==> config.mk <==
export PLATFORM = asap7
export DESIGN_NAME = dmem_arbiter
export DESIGN_NICKNAME = d
export VERILOG_FILES = /design/src/rtl/dmem_arbiter.sv
export SDC_FILE = /design/constraint.sdc
export NUM_CORES = 1
export LEC_CHECK = 0
export ABC_AREA = 1
export BUFFER_PORTS_ARGS = -buffer_cell BUFx2_ASAP7_75t_R
export CORE_ASPECT_RATIO = 1.5
export CORE_UTILIZATION = 51
export CORNER = TC
export DETAILED_ROUTE_END_ITERATION = 10
export PLACE_DENSITY = 0.8
export SYNTH_ARGS = -nofsm -noshare
export SYNTH_HDL_FRONTEND = slang
export SYNTH_SLANG_ARGS = --single-unit
==> constraint.sdc <==
# times in ps, capacitances in fF
create_clock -name clk -period 350 [get_ports clk]
set_clock_uncertainty 5 [all_clocks]
set_input_delay 52.5 -clock clk [delete_from_list [all_inputs] [get_ports clk]]
set_output_delay 52.5 -clock clk [all_outputs]
set_load 1 [all_outputs]
==> src/rtl/dmem_arbiter.sv <==
// rtl/dmem_arbiter.sv - two-requester data memory arbiter with req/ack handshake
// Winner is latched at grant; memory is driven for one ACCESS cycle, then a one-cycle ack.
module dmem_arbiter #(
  parameter int RR_EN = 1,
  parameter int AW    = 32,
  parameter int DW    = 32
) (
  input  logic          clk,
  input  logic          rst,
  input  logic          m0_req,
  input  logic          m0_we,
  input  logic [AW-1:0] m0_addr,
  input  logic [DW-1:0] m0_wd,
  input  logic [1:0]    m0_size,
  output logic          m0_ack,
  output logic          m0_err,
  output logic [DW-1:0] m0_rdata,
  input  logic          m1_req,
  input  logic          m1_we,
  input  logic [AW-1:0] m1_addr,
  input  logic [DW-1:0] m1_wd,
  input  logic [1:0]    m1_size,
  output logic          m1_ack,
  output logic          m1_err,
  output logic [DW-1:0] m1_rdata,
  output logic          mem_we,
  output logic [AW-1:0] mem_addr,
  output logic [DW-1:0] mem_wd,
  output logic [1:0]    mem_size,
  input  logic [DW-1:0] mem_rd,
  output logic          owner,
  output logic          busy
);

  typedef enum logic [1:0] {IDLE, ACCESS, RESP} state_t;

  state_t        state;
  logic          last_grant;
  logic          cmd_we;
  logic          cmd_err;

  logic          winner;
  logic          sel_we;
  logic [AW-1:0] sel_addr;
  logic [DW-1:0] sel_wd;
  logic [1:0]    sel_size;
  logic          sel_err;

  always_comb begin
    winner = 1'b0;
    if (m0_req && m1_req)
      winner = (RR_EN != 0) ? ~last_grant : 1'b0;
    else
      winner = m1_req;

    sel_we   = winner ? m1_we   : m0_we;
    sel_addr = winner ? m1_addr : m0_addr;
    sel_wd   = winner ? m1_wd   : m0_wd;
    sel_size = winner ? m1_size : m0_size;

    sel_err = 1'b0;
    case (sel_size)
      2'b01:   sel_err = sel_addr[0];
      2'b10:   sel_err = (sel_addr[1:0] != 2'b00);
      2'b11:   sel_err = 1'b1;
      default: sel_err = 1'b0;
    endcase
  end

  // mem_we is a register set at grant so it is high for exactly the ACCESS cycle
  always_ff @(posedge clk or negedge rst) begin
    if (!rst) begin
      state      <= IDLE;
      last_grant <= 1'b1;
      cmd_we     <= 1'b0;
      cmd_err    <= 1'b0;
      mem_we     <= 1'b0;
      mem_addr   <= '0;
      mem_wd     <= '0;
      mem_size   <= 2'b00;
      owner      <= 1'b0;
      busy       <= 1'b0;
      m0_ack     <= 1'b0;
      m0_err     <= 1'b0;
      m0_rdata   <= '0;
      m1_ack     <= 1'b0;
      m1_err     <= 1'b0;
      m1_rdata   <= '0;
    end else begin
      case (state)
        IDLE: begin
          if (m0_req || m1_req) begin
            state      <= ACCESS;
            busy       <= 1'b1;
            owner      <= winner;
            last_grant <= winner;
            cmd_we     <= sel_we;
            cmd_err    <= sel_err;
            mem_we     <= sel_we & ~sel_err;
            mem_addr   <= sel_addr;
            mem_wd     <= sel_wd;
            mem_size   <= sel_size;
          end
        end
        ACCESS: begin
          state  <= RESP;
          mem_we <= 1'b0;
          if (!owner) begin
            m0_ack <= 1'b1;
            m0_err <= cmd_err;
            if (!cmd_we && !cmd_err) m0_rdata <= mem_rd;
          end else begin
            m1_ack <= 1'b1;
            m1_err <= cmd_err;
            if (!cmd_we && !cmd_err) m1_rdata <= mem_rd;
          end
        end
        RESP: begin
          state  <= IDLE;
          busy   <= 1'b0;
          m0_ack <= 1'b0;
          m0_err <= 1'b0;
          m1_ack <= 1'b0;
          m1_err <= 1'b0;
        end
        default: state <= IDLE;
      endcase
    end
  end

endmodule

==> results of run 1 <==
==> worst max path at each step <==
stage,start,endpoint,slack (ps)
4_1_cts,state[0],mem_we,43
2_1_floorplan,state[0],mem_addr[23],89
3_3_place_gp,state[0],mem_we,45
3_5_place_dp,state[0],mem_we,41
6_report,state[0],mem_wd[5],41
5_1_grt,state[0],mem_wd[5],27
==> cell families after synthesis <==
family / Yosys count / share of synthesized area
simple gates: 168 / 0.144
buf+inv: 194 / 0.111
flops: 142 / 0.517
other cells: 1 / 0.000420
compound gates: 214 / 0.227
==> layout by cell type (no fill, tap or decap), types with 3 or more instances in the layout <==
master	synthesis	final
BUFx2	18	413
INVx1	148	148
DFFASRHQNx1	142	142
TIEHIx1	1	142
AO21x1	81	81
NOR2x1	72	72
AND2x2	63	63
OA22x2	62	62
AO21x2	56	56
NAND2x1	28	28
BUFx10	0	26
AOI21x1	8	8
OAI21x1	6	6
BUFx6f	0	5
INVx3	1	4
BUFx8	0	3
BUFx3	17	3
==> cell type report <==
cell class              count  area (sq um)  share of cell area
multi-input cells         382          38.6               0.263
clock inverters             5         0.408             0.00278
repair buffers            425          31.8               0.217
inverters                 151          6.69              0.0456
flip-flops and latches    142          53.8               0.367
tie cells                 142          6.21              0.0424
clock buffers              27          5.32              0.0363
well taps                 128          3.73              0.0255
==> registers in the layout, indices dropped and copies added, names as in the netlist <==
name / cells
mem_wd: 32
cmd_we: 1
m1_rdata: 32
busy: 1
mem_we: 1
m1_ack: 1
m1_err: 1
state: 2
mem_addr: 32
m0_rdata: 32
m0_err: 1
cmd_err: 1
last_grant: 1
m0_ack: 1
owner: 1
mem_size: 2
==> Yosys cell counts, types with 8 or more instances <==
| cell | count |
|---|---|
| INVx1 | 148 |
| DFFASRHQNx1 | 142 |
| AO21x1 | 81 |
| NOR2x1 | 72 |
| AND2x2 | 63 |
| OA22x2 | 62 |
| AO21x2 | 56 |
| NAND2x1 | 28 |
| BUFx2 | 18 |
| BUFx3 | 17 |
| AOI21x1 | 8 |
| BUFx12f | 8 |
==> per-stage QoR <==
stage	power (uW)	hold WS [ps]
3_5_place_dp	2090	59.7
5_1_grt	2720	-0.141
6_report	2630	3.56
2_1_floorplan	1740	20.8
3_3_place_gp	2080	57.0
4_1_cts	2600	0.190
==> metal layers <==
metal  wire, um  global-route usage
M2          775               0.226
M3         1200               0.209
M4          429              0.0789
M5          164              0.0601
M6            0                   0
M7            0                   0
==> worst max-delay path, delay by kind of cell (launching register included) <==
family	cells	cell delay, ps
flops	1	85
simple gates	2	74
buf+inv	3	68
compound gates	2	51
==> power by group through the flow <==
stage | logic, uW | clock network, uW | registers (uW)
2_1_floorplan | 815 | 0 | 926
3_3_place_gp | 1140 | 0 | 939
3_5_place_dp | 1150 | 0 | 941
4_1_cts | 1160 | 510 | 931
5_1_grt | 1260 | 524 | 944
6_report | 1190 | 506 | 932
==> results.md, run 1 <==
- Status: finished, final reports clean
- CTS H-Tree Depth: 4
- YS warnings: 1
- Die Wd: 13.7 um
- Setup crit end kind: flip-flop
- GPL Wtd Cong: 0.569
- Actual slew at the worst max-slew pin: between 100 and 150 ps
- Hold depth: 3
- CTS tree: built
- Detail Placement HPWL: 1810 um
- Critical Path Slowest Stage Cell: DFFASRHQNx1
- Final Hold Vio Count: 0
- Max-slew violations: 0
- Logic pwr share: 0.454
- Reg-to-reg startpoint: state[0]
- Syn Area/Cell: ~0.14 sq um
- Max Root-Sink Buffers: 2
- Post-route cell area: between 100 and 150 sq um
- Wirelength per Cell: 1.83 um
- FF-to-FF End: mem_wd[5]
- Net switching share of the total power: 0.323
- Worst-path clk slew: 15 ps
- I/O Pins: 307
- Dpl cells: 1,262
- Hold endpoint: m0_rdata[29]
- Register-to-Register Path Depth: 7
- Psw: around 850 uW
- Pre-Repair DR Iteration Count: 4
- Initial DRC Count: 155
- Ys flop type: DFFASRHQNx1
- Chip Height: 19.5 um
- CP Cell Sequence: NAND2x1 > NOR2x2 > INVx2 > BUFx6f > AO21x1 > OA22x2 > BUFx2
- Initial Util: 0.519
- Post-Syn Area: around 100 sq um
- All-Layer GR Usage: 0.115
- Post-Layout Cell Count: 1,402
- Arrival @ worst endpoint: 371 ps
- Maximum number of pins on one net before global-route repair: 65
- # Max-Cap Violations: 0
- Vias/cell: 5.95
- Top-area cell type share of the netlist area: 0.517
- Final period util: 0.884
- Yosys reg bits: 142
- Fill cells: 975
- Placed cell area: around 130 sq um
- Worst-Skew Late Latency: 84 ps
- Fin util: 0.731
- Vias in the first global route: 7,706
- Die area: roughly 270 sq um
- Ys async rst share: 1.00
- Layout area overhead: 40.9%
- Antenna Cells: 0
- Final net count: about 1,400
- Leak: 0.102 uW
- Startpoint of the worst hold path: mem_rd[29]
- Final TNS setup: 0 ps
- Clock group share of total power: 0.192
- Antenna Nets Post-Route: 0
- Fin crit period: about 310 ps
- Layout cell share with drive strength beyond 1: 0.508
- CTS Root Cell: BUFx4
- # port buffers: 306
- CP required: approximately 410 ps
- Final worst setup slack: 40.6 ps
- Crit path kind: reg -> reg
- CTS sink count: 142
- Synthesized instance count: 719
- Seq pwr share: 0.354
- First-pass GRT wire length: 3850 um
- # rows: 64
- Final WL: 2570 um
- Setup bufs post-CTS: 0
- Fmax: 3230 MHz
- Crit Path Max Fanout: 45
- CTS buffer count: 17
- FF-to-FF setup slack: 41 ps
- Dominant cells by area after synthesis: DFFASRHQNx1 (52%), OA22x2 (8.7%), AO21x1 (6.8%)
- Maximum VDD drop: 5.57 mV
- Slew headroom: 0.619
- Crit path launch type: flip-flop
- Register area share after synthesis: 0.517
- Power density over the cells: 18,000 mW/mm^2
- Synth area leader: DFFASRHQNx1
- Cell variety after synth: 21
- Post-cts sizing count: 0
- Final number of setup-violating endpoints: 0
- Total gr overflow: 0
- DRC: 0
- Vias post-DR: between 8,000 and 9,000
- CORE AREA: 201 sq um
- RSZ-0062 raised after global routing: false
- Largest stage delay on the critical path: 85 ps
- Worst Hold Class: in -> reg
- Internal cell power: between 1500 and 2000 uW
- Dpl ws: 40.8 ps
- CTS Hold Bufs: 36
Note: power is estimated with default switching activity, not from simulation.
==> run 2, diff against run 1 <==
==> constraint.sdc (replaced) <==
# times in ps, capacitances in fF
create_clock -name clk -period 350 [get_ports clk]
set_clock_uncertainty 5 [all_clocks]
set_input_delay 70 -clock clk [delete_from_list [all_inputs] [get_ports clk]]
set_output_delay 70 -clock clk [all_outputs]
set_load 1 [all_outputs]
==> run 2 against run 1 <==
Net effect:
- count of clock-buffer cells in the layout is 2 lower
- die area stayed put
- critical path depth is 1 lower
- fmax is 3.6% higher
- final cell count is 7.3% lower
- sequential share of layout area is 2.0 points higher
- wire length is 4.0% lower
- largest power group unchanged
==> results.md, run 2 (synthesis gave the netlist of run 1 again) <==
- Fill cells: 1,080 (was 975)
- Maximum VDD drop: 5.99 mV (was 5.57 mV)
- Internal cell power: 1740 uW (was 1780 uW)
- Initial Util: 0.519 (unchanged)
- Layout cell share with drive strength beyond 1: 0.465 (was 0.508)
- I/O Pins: 307 (unchanged)
- Final WL: 2470 um (was 2570 um)
- Die area: 266 sq um (unchanged)
- Wirelength per Cell: 1.90 um (was 1.83 um)
- # Max-Cap Violations: 0 (unchanged)
- RSZ-0062 raised after global routing: false (unchanged)
- Worst Hold Class: in -> reg (unchanged)
- Detail Placement HPWL: 1890 um (was 1810 um)
- M2 WL: 721 um (was 775 um)
- CORE AREA: 201 sq um (unchanged)
- CTS Root Cell: BUFx4 (unchanged)
- Crit path kind: reg -> reg (unchanged)
- Fin crit period: 299 ps (was 309 ps)
- Antenna Nets Post-Route: 0 (unchanged)
- Final number of setup-violating endpoints: 0 (unchanged)
- Post-route cell area: 139 sq um (was 147 sq um)
- CTS H-Tree Depth: 4 (unchanged)
- Antenna Cells: 0 (unchanged)
- Crit Path Max Fanout: 20 (was 45)
- CP delay by family, top: flip-flops (unchanged)
- Final Hold Vio Count: 0 (unchanged)
- Initial DRC Count: 147 (was 155)
- M3 wire length: 1140 um (was 1200 um)
- Dpl ws: 56.3 ps (was 40.8 ps)
- Status: finished, final reports clean (unchanged)
- Placed cell area: 133 sq um (about the same)
- All-Layer GR Usage: 0.114 (was 0.115)
- Psw: 833 uW (was 850 uW)
- Setup crit end kind: flip-flop (unchanged)
- Actual slew at the worst max-slew pin: 163 ps (was 122 ps)
- Buf/Inv on CP: 2 (was 3)
- Layout area overhead: 33.7% (was 40.9%)
- Crit path launch type: flip-flop (unchanged)
- Leak: 0.0951 uW (was 0.102 uW)
- Power density over the cells: 18,500 mW/mm^2 (was 18,000 mW/mm^2)
- Critical Path Slowest Stage Cell: DFFASRHQNx1 (unchanged)
- Final period util: 0.853 (was 0.884)
- Vias in the first global route: 7,692 (was 7,706)
- Worst Hold Slack: 4.66 ps (was 3.56 ps)
- # rows: 64 (unchanged)
- Pre-Repair DR Iteration Count: 4 (unchanged)
- Slew headroom: 0.490 (was 0.619)
- CTS Hold Bufs: 1 (was 36)
- CTS tree: built (unchanged)
- Logic pwr share: 0.450 (was 0.454)
- Net switching share of the total power: 0.324 (was 0.323)
- Post-cts sizing count: 0 (unchanged)
- GPL Wtd Cong: 0.581 (was 0.569)
- Largest stage delay on the critical path: 85 ps (about the same)
- Die Wd: 13.7 um (unchanged)
- Fmax: 3350 MHz (was 3230 MHz)
- DR WL M4: 416 um (was 429 um)
- Worst-path clk slew: 14 ps (was 15 ps)
- Arrival @ worst endpoint: 357 ps (was 371 ps)
- Final worst setup slack: 51.3 ps (was 40.6 ps)
- Vias post-DR: 7,808 (was 8,346)
- Final TNS setup: 0 ps (unchanged)
- Chip Height: 19.5 um (unchanged)
- Total gr overflow: 0 (unchanged)
- CP Cell Sequence: NAND2x1 > NOR2x2 > INVx2 > BUFx6f > AO21x1 > OA22x2 (was NAND2x1 > NOR2x2 > INVx2 > BUFx6f > AO21x1 > OA22x2 > BUFx2)
- Most frequent cells in the layout: BUFx2 (310), INVx1 (148), DFFASRHQNx1 (142), TIEHIx1 (142), AO21x1 (81) (was BUFx2 (413), INVx1 (148), DFFASRHQNx1 (142), TIEHIx1 (142), AO21x1 (81))
- Final net count: 1,330 (was 1,431)
- Vias/cell: 6.01 (was 5.95)
- DRC: 0 (unchanged)
- First-pass GRT wire length: 3810 um (was 3850 um)
- CP required: 408 ps (was 411 ps)
- Max Root-Sink Buffers: 2 (unchanged)
- Seq pwr share: 0.362 (was 0.354)
- Clock group share of total power: 0.189 (was 0.192)
- Maximum number of pins on one net before global-route repair: 76 (was 65)
- # port buffers: 306 (unchanged)
- Setup bufs post-CTS: 0 (unchanged)
- Worst-Skew Late Latency: 83 ps (was 84 ps)
- Commonest non-fill, non-tap cell in the layout: BUFx2 (unchanged)
- Max-slew violations: 0 (unchanged)
- Total power: 2570 uW (was 2630 uW)
- CTS sink count: 142 (unchanged)
- CTS buffer count: 17 (unchanged)
run 2: worst paths after layout:
kind	cells past startpoint	slack, ps	from	to
setup / recovery	6	51	state[0]	mem_addr[12]
min in group asynchronous	2	7	rst	m1_rdata[3]
hold / removal	2	5	mem_rd[23]	m1_rdata[23]
setup reg to reg	6	51	state[0]	mem_addr[12]
hold reg to reg	1	57	cmd_we	cmd_we
max in group asynchronous	3	213	rst	mem_wd[22]
run 2: layout make-up:
| class | count | area (sq um) | area share |
|---|---|---|---|
| Sequential cell | 142 | 53.8 | 0.387 |
| Multi-Input combinational cell | 382 | 38.6 | 0.277 |
| Timing Repair Buffer | 324 | 24.6 | 0.177 |
| Inverter | 151 | 6.69 | 0.0481 |
| Tie cell | 142 | 6.21 | 0.0446 |
| Clock buffer | 25 | 4.97 | 0.0357 |
| Tap cell | 128 | 3.73 | 0.0268 |
| Clock inverter | 6 | 0.481 | 0.00346 |
run 2: worst reg2reg max path, stage delays in order (launching register included):
cell and delay [ps]:
DFFASRHQNx1 85, NAND2x1 36, NOR2x2 21, INVx2 37, BUFx6f 45, AO21x1 27
OA22x2 23
run 2: metrics by stage:
| step | util | instances |
|---|---|---|
| after detailed placement | 0.664 | 1264 |
| after CTS | 0.692 | 1296 |
| final | 0.693 | 1300 |
| after floorplan | - | 860 |
| after global routing | 0.693 | 1300 |
| after global placement | 0.664 | 1264 |
run 2: power by group through the flow:
stage                     Clock [uW]  Combinational [uW]  Sequential, uW
after global routing             505                1220             942
final                            485                1160             930
after detailed placement           0                1160             941
after floorplan                    0                 815             926
after CTS                        490                1160             931
after global placement             0                1150             938
run 2: layer usage:
layer  global-route usage  vias to the layer above  share of wire
M6                      0                        0              0
M1                      -                     2992              -
M4                 0.0771                      166           0.17
M3                  0.212                      600           0.46
M5                 0.0584                        0          0.077
M2                  0.222                     4050           0.29
M7                      0                        -              0
